`src/rtl/sad_ctrl_pkg.sv`:
```
// Shared definitions for the SAD sequencer: FSM state encoding and a constant clog2.
package sad_ctrl_pkg;

  typedef enum logic [1:0] {
    S_IDLE  = 2'd0,
    S_RUN   = 2'd1,
    S_DRAIN = 2'd2,
    S_DONE  = 2'd3
  } state_e;

  // Smallest r with 2**r >= v; usable in parameter/localparam expressions.
  function automatic int unsigned clog2(input int unsigned v);
    int unsigned r;
    r = 0;
    for (int unsigned i = 0; i < 32; i++) begin
      if ((32'd1 << i) < v) r = i + 1;
    end
    return r;
  endfunction

endpackage

```
`src/rtl/abs_dif.sv`:
```
// Combinational N-bit absolute difference |a - b|.
module abs_dif #(
  parameter int unsigned N = 4
) (
  input  logic [N-1:0] a,
  input  logic [N-1:0] b,
  output logic [N-1:0] dif_c
);

  always_comb begin
    dif_c = (a >= b) ? (a - b) : (b - a);
  end

endmodule

```
`src/rtl/sad_ctrl.sv`:
```
// Sum-of-absolute-differences sequencer: accepts LEN operand pairs per block through
// one shared abs_dif, accumulates them and reports the sum with a one-cycle done pulse.
module sad_ctrl
  import sad_ctrl_pkg::*;
#(
  parameter  int unsigned N     = 4,
  parameter  int unsigned LEN   = 8,
  localparam int unsigned ACC_W = N + clog2(LEN)
) (
  input  logic             clk,
  input  logic             rst,
  input  logic             start,
  input  logic             abort,
  input  logic             in_valid,
  output logic             in_ready,
  input  logic [N-1:0]     a_in,
  input  logic [N-1:0]     b_in,
  output logic             busy,
  output logic             done,
  output logic [ACC_W-1:0] sad_out
);

  localparam int unsigned CNT_W = (clog2(LEN) > 0) ? clog2(LEN) : 1;

  state_e           state_q,    state_d;
  logic [CNT_W-1:0] cnt_q,      cnt_d;
  logic [N-1:0]     op_a_q,     op_a_d;
  logic [N-1:0]     op_b_q,     op_b_d;
  logic             op_vld_q,   op_vld_d;
  logic [ACC_W-1:0] acc_q,      acc_d;
  logic             in_ready_q, in_ready_d;
  logic             busy_q,     busy_d;
  logic             done_q,     done_d;
  logic [N-1:0]     dif_c;
  logic             xfer_c;

  abs_dif #(.N(N)) u_abs_dif (
    .a     (op_a_q),
    .b     (op_b_q),
    .dif_c (dif_c)
  );

  // in_ready depends only on state, so the transfer never loops back through in_valid.
  assign xfer_c = in_valid && (state_q == S_RUN);

  always_comb begin
    state_d  = state_q;
    cnt_d    = cnt_q;
    op_a_d   = op_a_q;
    op_b_d   = op_b_q;
    op_vld_d = 1'b0;
    acc_d    = acc_q;

    if (op_vld_q) acc_d = acc_q + ACC_W'(dif_c);

    unique case (state_q)
      S_IDLE: begin
        if (start) begin
          acc_d   = '0;
          cnt_d   = '0;
          state_d = S_RUN;
        end
      end
      S_RUN: begin
        if (abort) begin
          acc_d   = '0;
          cnt_d   = '0;
          state_d = S_IDLE;
        end else if (xfer_c) begin
          op_a_d   = a_in;
          op_b_d   = b_in;
          op_vld_d = 1'b1;
          cnt_d    = cnt_q + CNT_W'(1);
          if (cnt_q == CNT_W'(LEN - 1)) state_d = S_DRAIN;
        end
      end
      S_DRAIN: begin
        if (abort) begin
          acc_d   = '0;
          cnt_d   = '0;
          state_d = S_IDLE;
        end else begin
          state_d = S_DONE;
        end
      end
      S_DONE: begin
        state_d = S_IDLE;
      end
      default: begin
        state_d = S_IDLE;
      end
    endcase

    in_ready_d = (state_d == S_RUN);
    busy_d     = (state_d != S_IDLE);
    done_d     = (state_d == S_DONE);
  end

  always_ff @(posedge clk) begin
    if (rst) begin
      state_q    <= S_IDLE;
      cnt_q      <= '0;
      op_a_q     <= '0;
      op_b_q     <= '0;
      op_vld_q   <= 1'b0;
      acc_q      <= '0;
      in_ready_q <= 1'b0;
      busy_q     <= 1'b0;
      done_q     <= 1'b0;
    end else begin
      state_q    <= state_d;
      cnt_q      <= cnt_d;
      op_a_q     <= op_a_d;
      op_b_q     <= op_b_d;
      op_vld_q   <= op_vld_d;
      acc_q      <= acc_d;
      in_ready_q <= in_ready_d;
      busy_q     <= busy_d;
      done_q     <= done_d;
    end
  end

  assign in_ready = in_ready_q;
  assign busy     = busy_q;
  assign done     = done_q;
  assign sad_out  = acc_q;

endmodule

```
`config.mk`:
```
export PLATFORM = ihp-sg13g2
export DESIGN_NAME = sad_ctrl
export DESIGN_NICKNAME = d
export VERILOG_FILES = /design/src/rtl/sad_ctrl_pkg.sv /design/src/rtl/abs_dif.sv /design/src/rtl/sad_ctrl.sv
export SDC_FILE = /design/constraint.sdc
export NUM_CORES = 1
export LEC_CHECK = 0
export BUFFER_PORTS_ARGS = -buffer_cell sg13g2_buf_2
export CAP_MARGIN = 20
export CELL_PAD_IN_SITES_DETAIL_PLACEMENT = 1
export CELL_PAD_IN_SITES_GLOBAL_PLACEMENT = 2
export CORE_MARGIN = 20
export CORE_UTILIZATION = 40
export CTS_CLUSTER_DIAMETER = 50
export DETAILED_ROUTE_END_ITERATION = 6
export PLACE_DENSITY = 0.95
export RECOVER_POWER = 25
export SLEW_MARGIN = 20
export SYNTH_ARGS = -nofsm -noshare
export SYNTH_HDL_FRONTEND = slang
export SYNTH_SLANG_ARGS = --single-unit
export TNS_END_PERCENT = 1
```
`constraint.sdc`:
```
create_clock -name clk -period 3.9 [get_ports clk]
set_input_delay 0.585 -clock clk [delete_from_list [all_inputs] [get_ports clk]]
set_output_delay 0.585 -clock clk [all_outputs]
set_load 0.05 [all_outputs]
```
==> results.md, run 1 <==
- Most used cell, CP: o21ai_1
- Yosys cell types: 29
- Routed Antenna Nets: 0
- Vias/cell: 5.76
- Worst r2r dst: sad_out[5]$_SDFF_PP0_
- Die Width: 123 um
- Critical Path Source: op_a_q[2]$_SDFFE_PP0P_
- Delay-heaviest family, CP: simple AND/OR/NAND/NOR gates
- Post-synthesis register bit count: 24
- GRT Overall Usage: 0.0491
- Wl on Metal2: 2990 um
- Crit-path max cell delay: 0.24 ns
- CTS resizes: 0
- GRT Residual Overflow: 0
- Fmax: 584 MHz
- Hold Path Class: reg -> reg
- Syn Area/Cell: 14.6 um^2
- First DRT Iteration DRCs: 62
- Largest net degree at the start of global routing: 9
- CTS Buf Count: 5
- Critical Path Slowest Stage Cell: dfrbpq_1
- WL Metal3: 2160 um
- Area contributors post-synth: dfrbpq_1 (43%), a21oi_1 (8.6%), nand2_1 (5.8%), mux2_1 (5.3%), o21ai_1 (4.9%)
- Sink Count: 24
- Slew HR: 0.835
- # DRC: 0
- RR Startpoint: op_a_q[2]$_SDFFE_PP0P_
- RSZ-0062 raised after global routing: false
- CP Capture Type: flip-flop
- Wire per inst: 21.7 um
- Max-cap violation count: 0
- CTS tree: done
- Post-synth top cells: a21oi_1 (26), dfrbpq_1 (24), nand2_1 (22)
- Top FF cell, synth: dfrbpq_1
- Final cell count without fillers: 240
- WP depth: 9
- Most numerous cell in the Yosys netlist: a21oi_1
- Max-fanout violation count: 0
- Placed insts: 235
- Sequential Power Share: 0.718
- Final #Nets: 255
- Sequential area share after synthesis: 0.427
- # diodes: 0
- Synthesis-to-finish area growth: 16.0%
- Critical path buffers and inverters: 1
- Mapped cell area: 0.00275 mm^2
- P_leak: 195 nW
- Layout cell share with drive strength beyond 1: 0.113
- Finished Core Util: 0.487
- Initial antenna violation count: 0
- Fin crit share: 0.439
- Metal4 WL: 68 um
- Critical path class: reg -> reg
- Top cell type's share of synthesized area: 0.427
- Gpl congestion: 0.484
- CTS Root Buffer Type: buf_4
- Yosys top cell by area: dfrbpq_1
- Vias: 1383
- FF-to-FF path depth: 9
- Sw Ratio: 0.159
- Worst-margin pin slew: 0.414 ns
- Fin. Hold Viols: 0
- Post-DP HPWL: 4340 um
- Peak supply drop: 2590 uV
- WL final: 5210 um
- Clock Skews: 0.00343 ns
- Pwr dens: 148 mW/mm^2
- P_sw: 75.5 uW
- Height of the chip: 123 um
- Crit-path cells: nor2b_2 -> buf_1 -> o21ai_1 -> nor4_1 -> nor4_2 -> o21ai_1 -> nand4_1 -> a21oi_1 -> mux2_1
- Status: finished clean
- Post-Syn Instances: 188
- Comb pwr share: 0.076
- CTS max path bufs: 2
- Data arrival, critical path: 1.78 ns
- I/O Pins: 23
- Capture point of the worst path: sad_out[5]$_SDFF_PP0_
- WP data required: 3.97 ns
- First-pass GRT wire length: 8650 um
- Vias in the first global route: 1473
- Clk Latency, worst-skew pair: 0.19 ns
- Tap cells: 0
- Hold buffers post-CTS: 0
- Initial Util: 0.420
- Total power: 474 uW
- Yosys warnings: 1
- Final setup vio count: 0
- CP Max Fanout: 8
- Post-CTS setup buffers: 0
- TNS Setup: 0 ns
- Drt first pass iters: 4
- Die area: 0.0151 mm^2
- Port buffer count: 22
- Max-slew violation count: 0
- Row count: 21
- Clock-pin slew on the worst setup and hold paths: 0.04 ns
- FF-to-FF setup slack: 2.19 ns
- Htree depth: 2
- Internal power consumption: 398 uW
- Tmin final: 1.71 ns
- Clock Power Share: 0.206
- Core area: 0.00655 mm^2
- Crit path launch type: flip-flop
==> placed cells by master, fill, tap and decap left out, types with 7 or more instances in the layout <==
master    synthesis  routed
and2_1            7       7
tiehi             1      24
mux2_1            8       8
buf_2             1      15
dfrbpq_1         24      24
o21ai_1          15      15
nand2b_1          9       9
nand2_1          22      22
inv_1            10      10
buf_1             1      11
a21oi_1          26      26
nor2_1           15      15
==> power groups by stage <==
stage	sequential (mW)	clock [mW]	combinational, mW
3_5_place_dp	0.345	0	0.0359
3_3_place_gp	0.344	0	0.0352
2_1_floorplan	0.346	0	0.0222
5_1_grt	0.340	0.109	0.0403
4_1_cts	0.340	0.101	0.0360
6_report	0.340	0.0977	0.0358
==> metal layers <==
| layer | global-route usage | vias up | share of wire |
|---|---|---|---|
| Metal5 | 0 | - | 0 |
| Metal3 | 0.0715 | 18 | 0.41 |
| Metal1 | - | 753 | - |
| Metal4 | 0 | 0 | 0.013 |
| Metal2 | 0.133 | 612 | 0.57 |
==> worst reg2reg max path: stages, from the launching register on <==
cell and delay (ns):
dfrbpq_1 0.24, nor2b_2 0.15, buf_1 0.17, o21ai_1 0.13, nor4_1 0.18, nor4_2 0.10, o21ai_1 0.07, nand4_1 0.23
a21oi_1 0.15, mux2_1 0.18
==> sequential cells by signal, summed over array words and instances (netlist names) <==
register,flops
op_b_q,4
cnt_q,3
state_q,2
in_ready,1
sad_out,7
op_a_q,4
busy,1
done,1
op_vld_q,1
==> area by class of cell <==
class	instances	area, um^2
flip-flops and latches	24	1180
inverters	10	54.4
multi-input cells	151	1500
tie cells	24	174
fillers	496	3360
clock buffers	5	72.6
repair buffers	26	216
==> worst min path at each step <==
stage / to / startpoint / cells after the start
2_1_floorplan: done$_SDFF_PP0_ / state_q[0]$_SDFF_PP0_ / 1
3_3_place_gp: done$_SDFF_PP0_ / state_q[0]$_SDFF_PP0_ / 1
3_5_place_dp: done$_SDFF_PP0_ / state_q[0]$_SDFF_PP0_ / 1
4_1_cts: done$_SDFF_PP0_ / state_q[0]$_SDFF_PP0_ / 1
5_1_grt: done$_SDFF_PP0_ / state_q[0]$_SDFF_PP0_ / 1
6_report: done$_SDFF_PP0_ / state_q[0]$_SDFF_PP0_ / 1
==> cell families (layout without fill, tap and decap cells) <==
logic type	after synthesis	in the layout	synth area share
other cells	1	24	0.00264
xor+xnor	4	4	0.0211
mux	8	8	0.0528
simple gates	88	88	0.290
flops	24	24	0.427
compound gates	51	51	0.181
buf+inv	12	41	0.0257
==> stage by stage <==
| stage | hold slack, ns | setup WS (ns) | instance area (um^2) |
|---|---|---|---|
| 6_report | 0.291 | 2.19 | 3190 |
| 5_1_grt | 0.316 | 2.01 | 3190 |
| 4_1_cts | 0.289 | 2.20 | 3200 |
| 3_5_place_dp | 0.278 | 2.21 | 3130 |
| 2_1_floorplan | 0.259 | 2.43 | 2920 |
| 3_3_place_gp | 0.279 | 2.21 | 3130 |
(Power assumes the default switching activity.)
==> run 2, diff against run 1 <==
Settings changed: CORE_UTILIZATION 40 to 33, PLACE_DENSITY 0.95 to 0.87.
Clock period 3.9 ns to 1.55 ns, I/O delays scaled along.
==> run 2 against run 1 <==
Against the previous run:
- first-iteration DRC count up 4.8%
- power grew to 2.6 times the previous value
- critical path type unchanged
- hold slack got worse by 0.093 ns
==> results.md, run 2 (synthesis gave the netlist of run 1 again) <==
- Initial antenna violation count: 0
- Fmax: 646 MHz
- Tap cells: 0
- Critical path buffers and inverters: 1
- Final setup vio count: 0
- Height of the chip: 131 um
- Max-cap violation count: 0
- Routed Antenna Nets: 0
- Critical path class: reg -> reg
- Port buffer count: 22
- Final WS setup: 0.00161 ns
- Largest net degree at the start of global routing: 9
- Total power: 1.22 mW
- Vias/cell: 5.43
- First-pass GRT wire length: 9130 um
- Max-fanout violation count: 0
- Crit-path max cell delay: 0.22 ns
- Vias in the first global route: 1553
- I/O Pins: 23
- Slew HR: 0.870
- Most used cell, CP: mux2_1
- CTS Root Buffer Type: buf_4
- CP Capture Type: flip-flop
- WP data required: 1.63 ns
- Metal4 WL: 248 um
- Finished Core Util: 0.446
- Layout cell share with drive strength beyond 1: 0.168
- Fill count: 597
- Fin. Hold Viols: 0
- Core area: 0.00789 mm^2
- Crit-path cells: nor2b_2 -> buf_1 -> mux2_1 -> nor4_2 -> nor4_2 -> a21oi_2 -> o21ai_1 -> mux2_1 -> mux2_1
- Status: finished clean
- Critical Path Slowest Stage Cell: dfrbpq_2
- Die Width: 131 um
- WL Metal3: 2280 um
- Crit path launch type: flip-flop
- Fin crit share: 0.999
- Hold Path Class: in -> reg
- Peak supply drop: 1880 uV
- P_leak: 256 nW
- WL final: 5850 um
- Synthesis-to-finish area growth: 27.8%
- Gr busiest metal: Metal2
- Die area: 0.0172 mm^2
- FF-to-FF setup slack: 0.002 ns
- Max-slew violation count: 0
- CTS tree: done
- Drt first pass iters: 4
- Pwr dens: 347 mW/mm^2
- Htree depth: 2
- # DRC: 0
- Gpl congestion: 0.482
- Final #Nets: 289
- Clock Skews: 0.00871 ns
- CTS max path bufs: 2
- Initial Util: 0.349
- GRT Overall Usage: 0.0461
- Data arrival, critical path: 1.63 ns
- Commonest cells after routing, fill and taps aside: buf_1 (41), a21oi_1 (26), tiehi (24), nand2_1 (22), buf_2 (19)
- # diodes: 0
- TNS Setup: 0 ns
- Metal3 usage: 0.0682
- Clk Latency, worst-skew pair: 0.20 ns
- Most common cell after layout, fill and taps aside: buf_1
- RSZ-0062 raised after global routing: true
- Pre-CTS setup slack: -0.0310 ns
- Number of flip-flops in the largest register: 7
- Hold_ws: 0.199 ns
- Wl on Metal2: 3320 um
- Worst-margin pin slew: 0.327 ns
- Delay-heaviest family, CP: multiplexers
- Clock-pin slew on the worst setup and hold paths: 0.05 ns
- CTS Buf Count: 5
- Sink Count: 24
- GR Layer Usage Metal4: 0.00271
- First DRT Iteration DRCs: 65
- Row count: 23
- GR Util Metal2: 0.120
- Post-DP HPWL: 4230 um
- Vias: 1487
- Tmin final: 1.55 ns
- CP Max Fanout: 5
- Wire per inst: 21.3 um
- GRT Residual Overflow: 0
-- run 2: area by class of cell --
class                           count  area [um^2]  area share
Sequential cell                    24         1190       0.337
Tie cell                           24          174      0.0495
Inverter                           10         54.4      0.0155
Timing Repair Buffer               60          470       0.134
Clock buffer                        5         72.6      0.0206
Multi-Input combinational cell    151         1560       0.443
-- run 2: worst paths after layout --
kind	from	end	cells after the start
setup / recovery	op_b_q[0]$_SDFFE_PP0P_	sad_out[3]$_SDFF_PP0_	9
hold / removal	rst	op_vld_q$_SDFF_PP0_	2
setup reg to reg	op_b_q[0]$_SDFFE_PP0P_	sad_out[3]$_SDFF_PP0_	9
hold reg to reg	state_q[0]$_SDFF_PP0_	done$_SDFF_PP0_	1
-- run 2: per-stage QoR --
step	area, um^2	instances
4_1_cts	3430	263
6_report	3520	274
3_5_place_dp	3240	250
3_3_place_gp	3240	250
5_1_grt	3520	274
2_1_floorplan	2920	211
-- run 2: timing repair --
item                                    CTS  global route
setup buffers                             8            12
pin swaps                                 7             9
hold buffers                              0             0
endpoints found under the setup margin    4             5
resized for setup                         7             8
-- run 2: report_power, final --
part / internal [mW] / switching [mW]
Clock: 0.119 / 0.140
Sequential: 0.850 / 0.00633
Combinational: 0.0417 / 0.0616
-- run 2: layer usage --
layer,vias up,part of all wire
Metal3,34,0.39
Metal2,629,0.57
Metal4,0,0.042
Metal1,824,-
Metal5,-,0
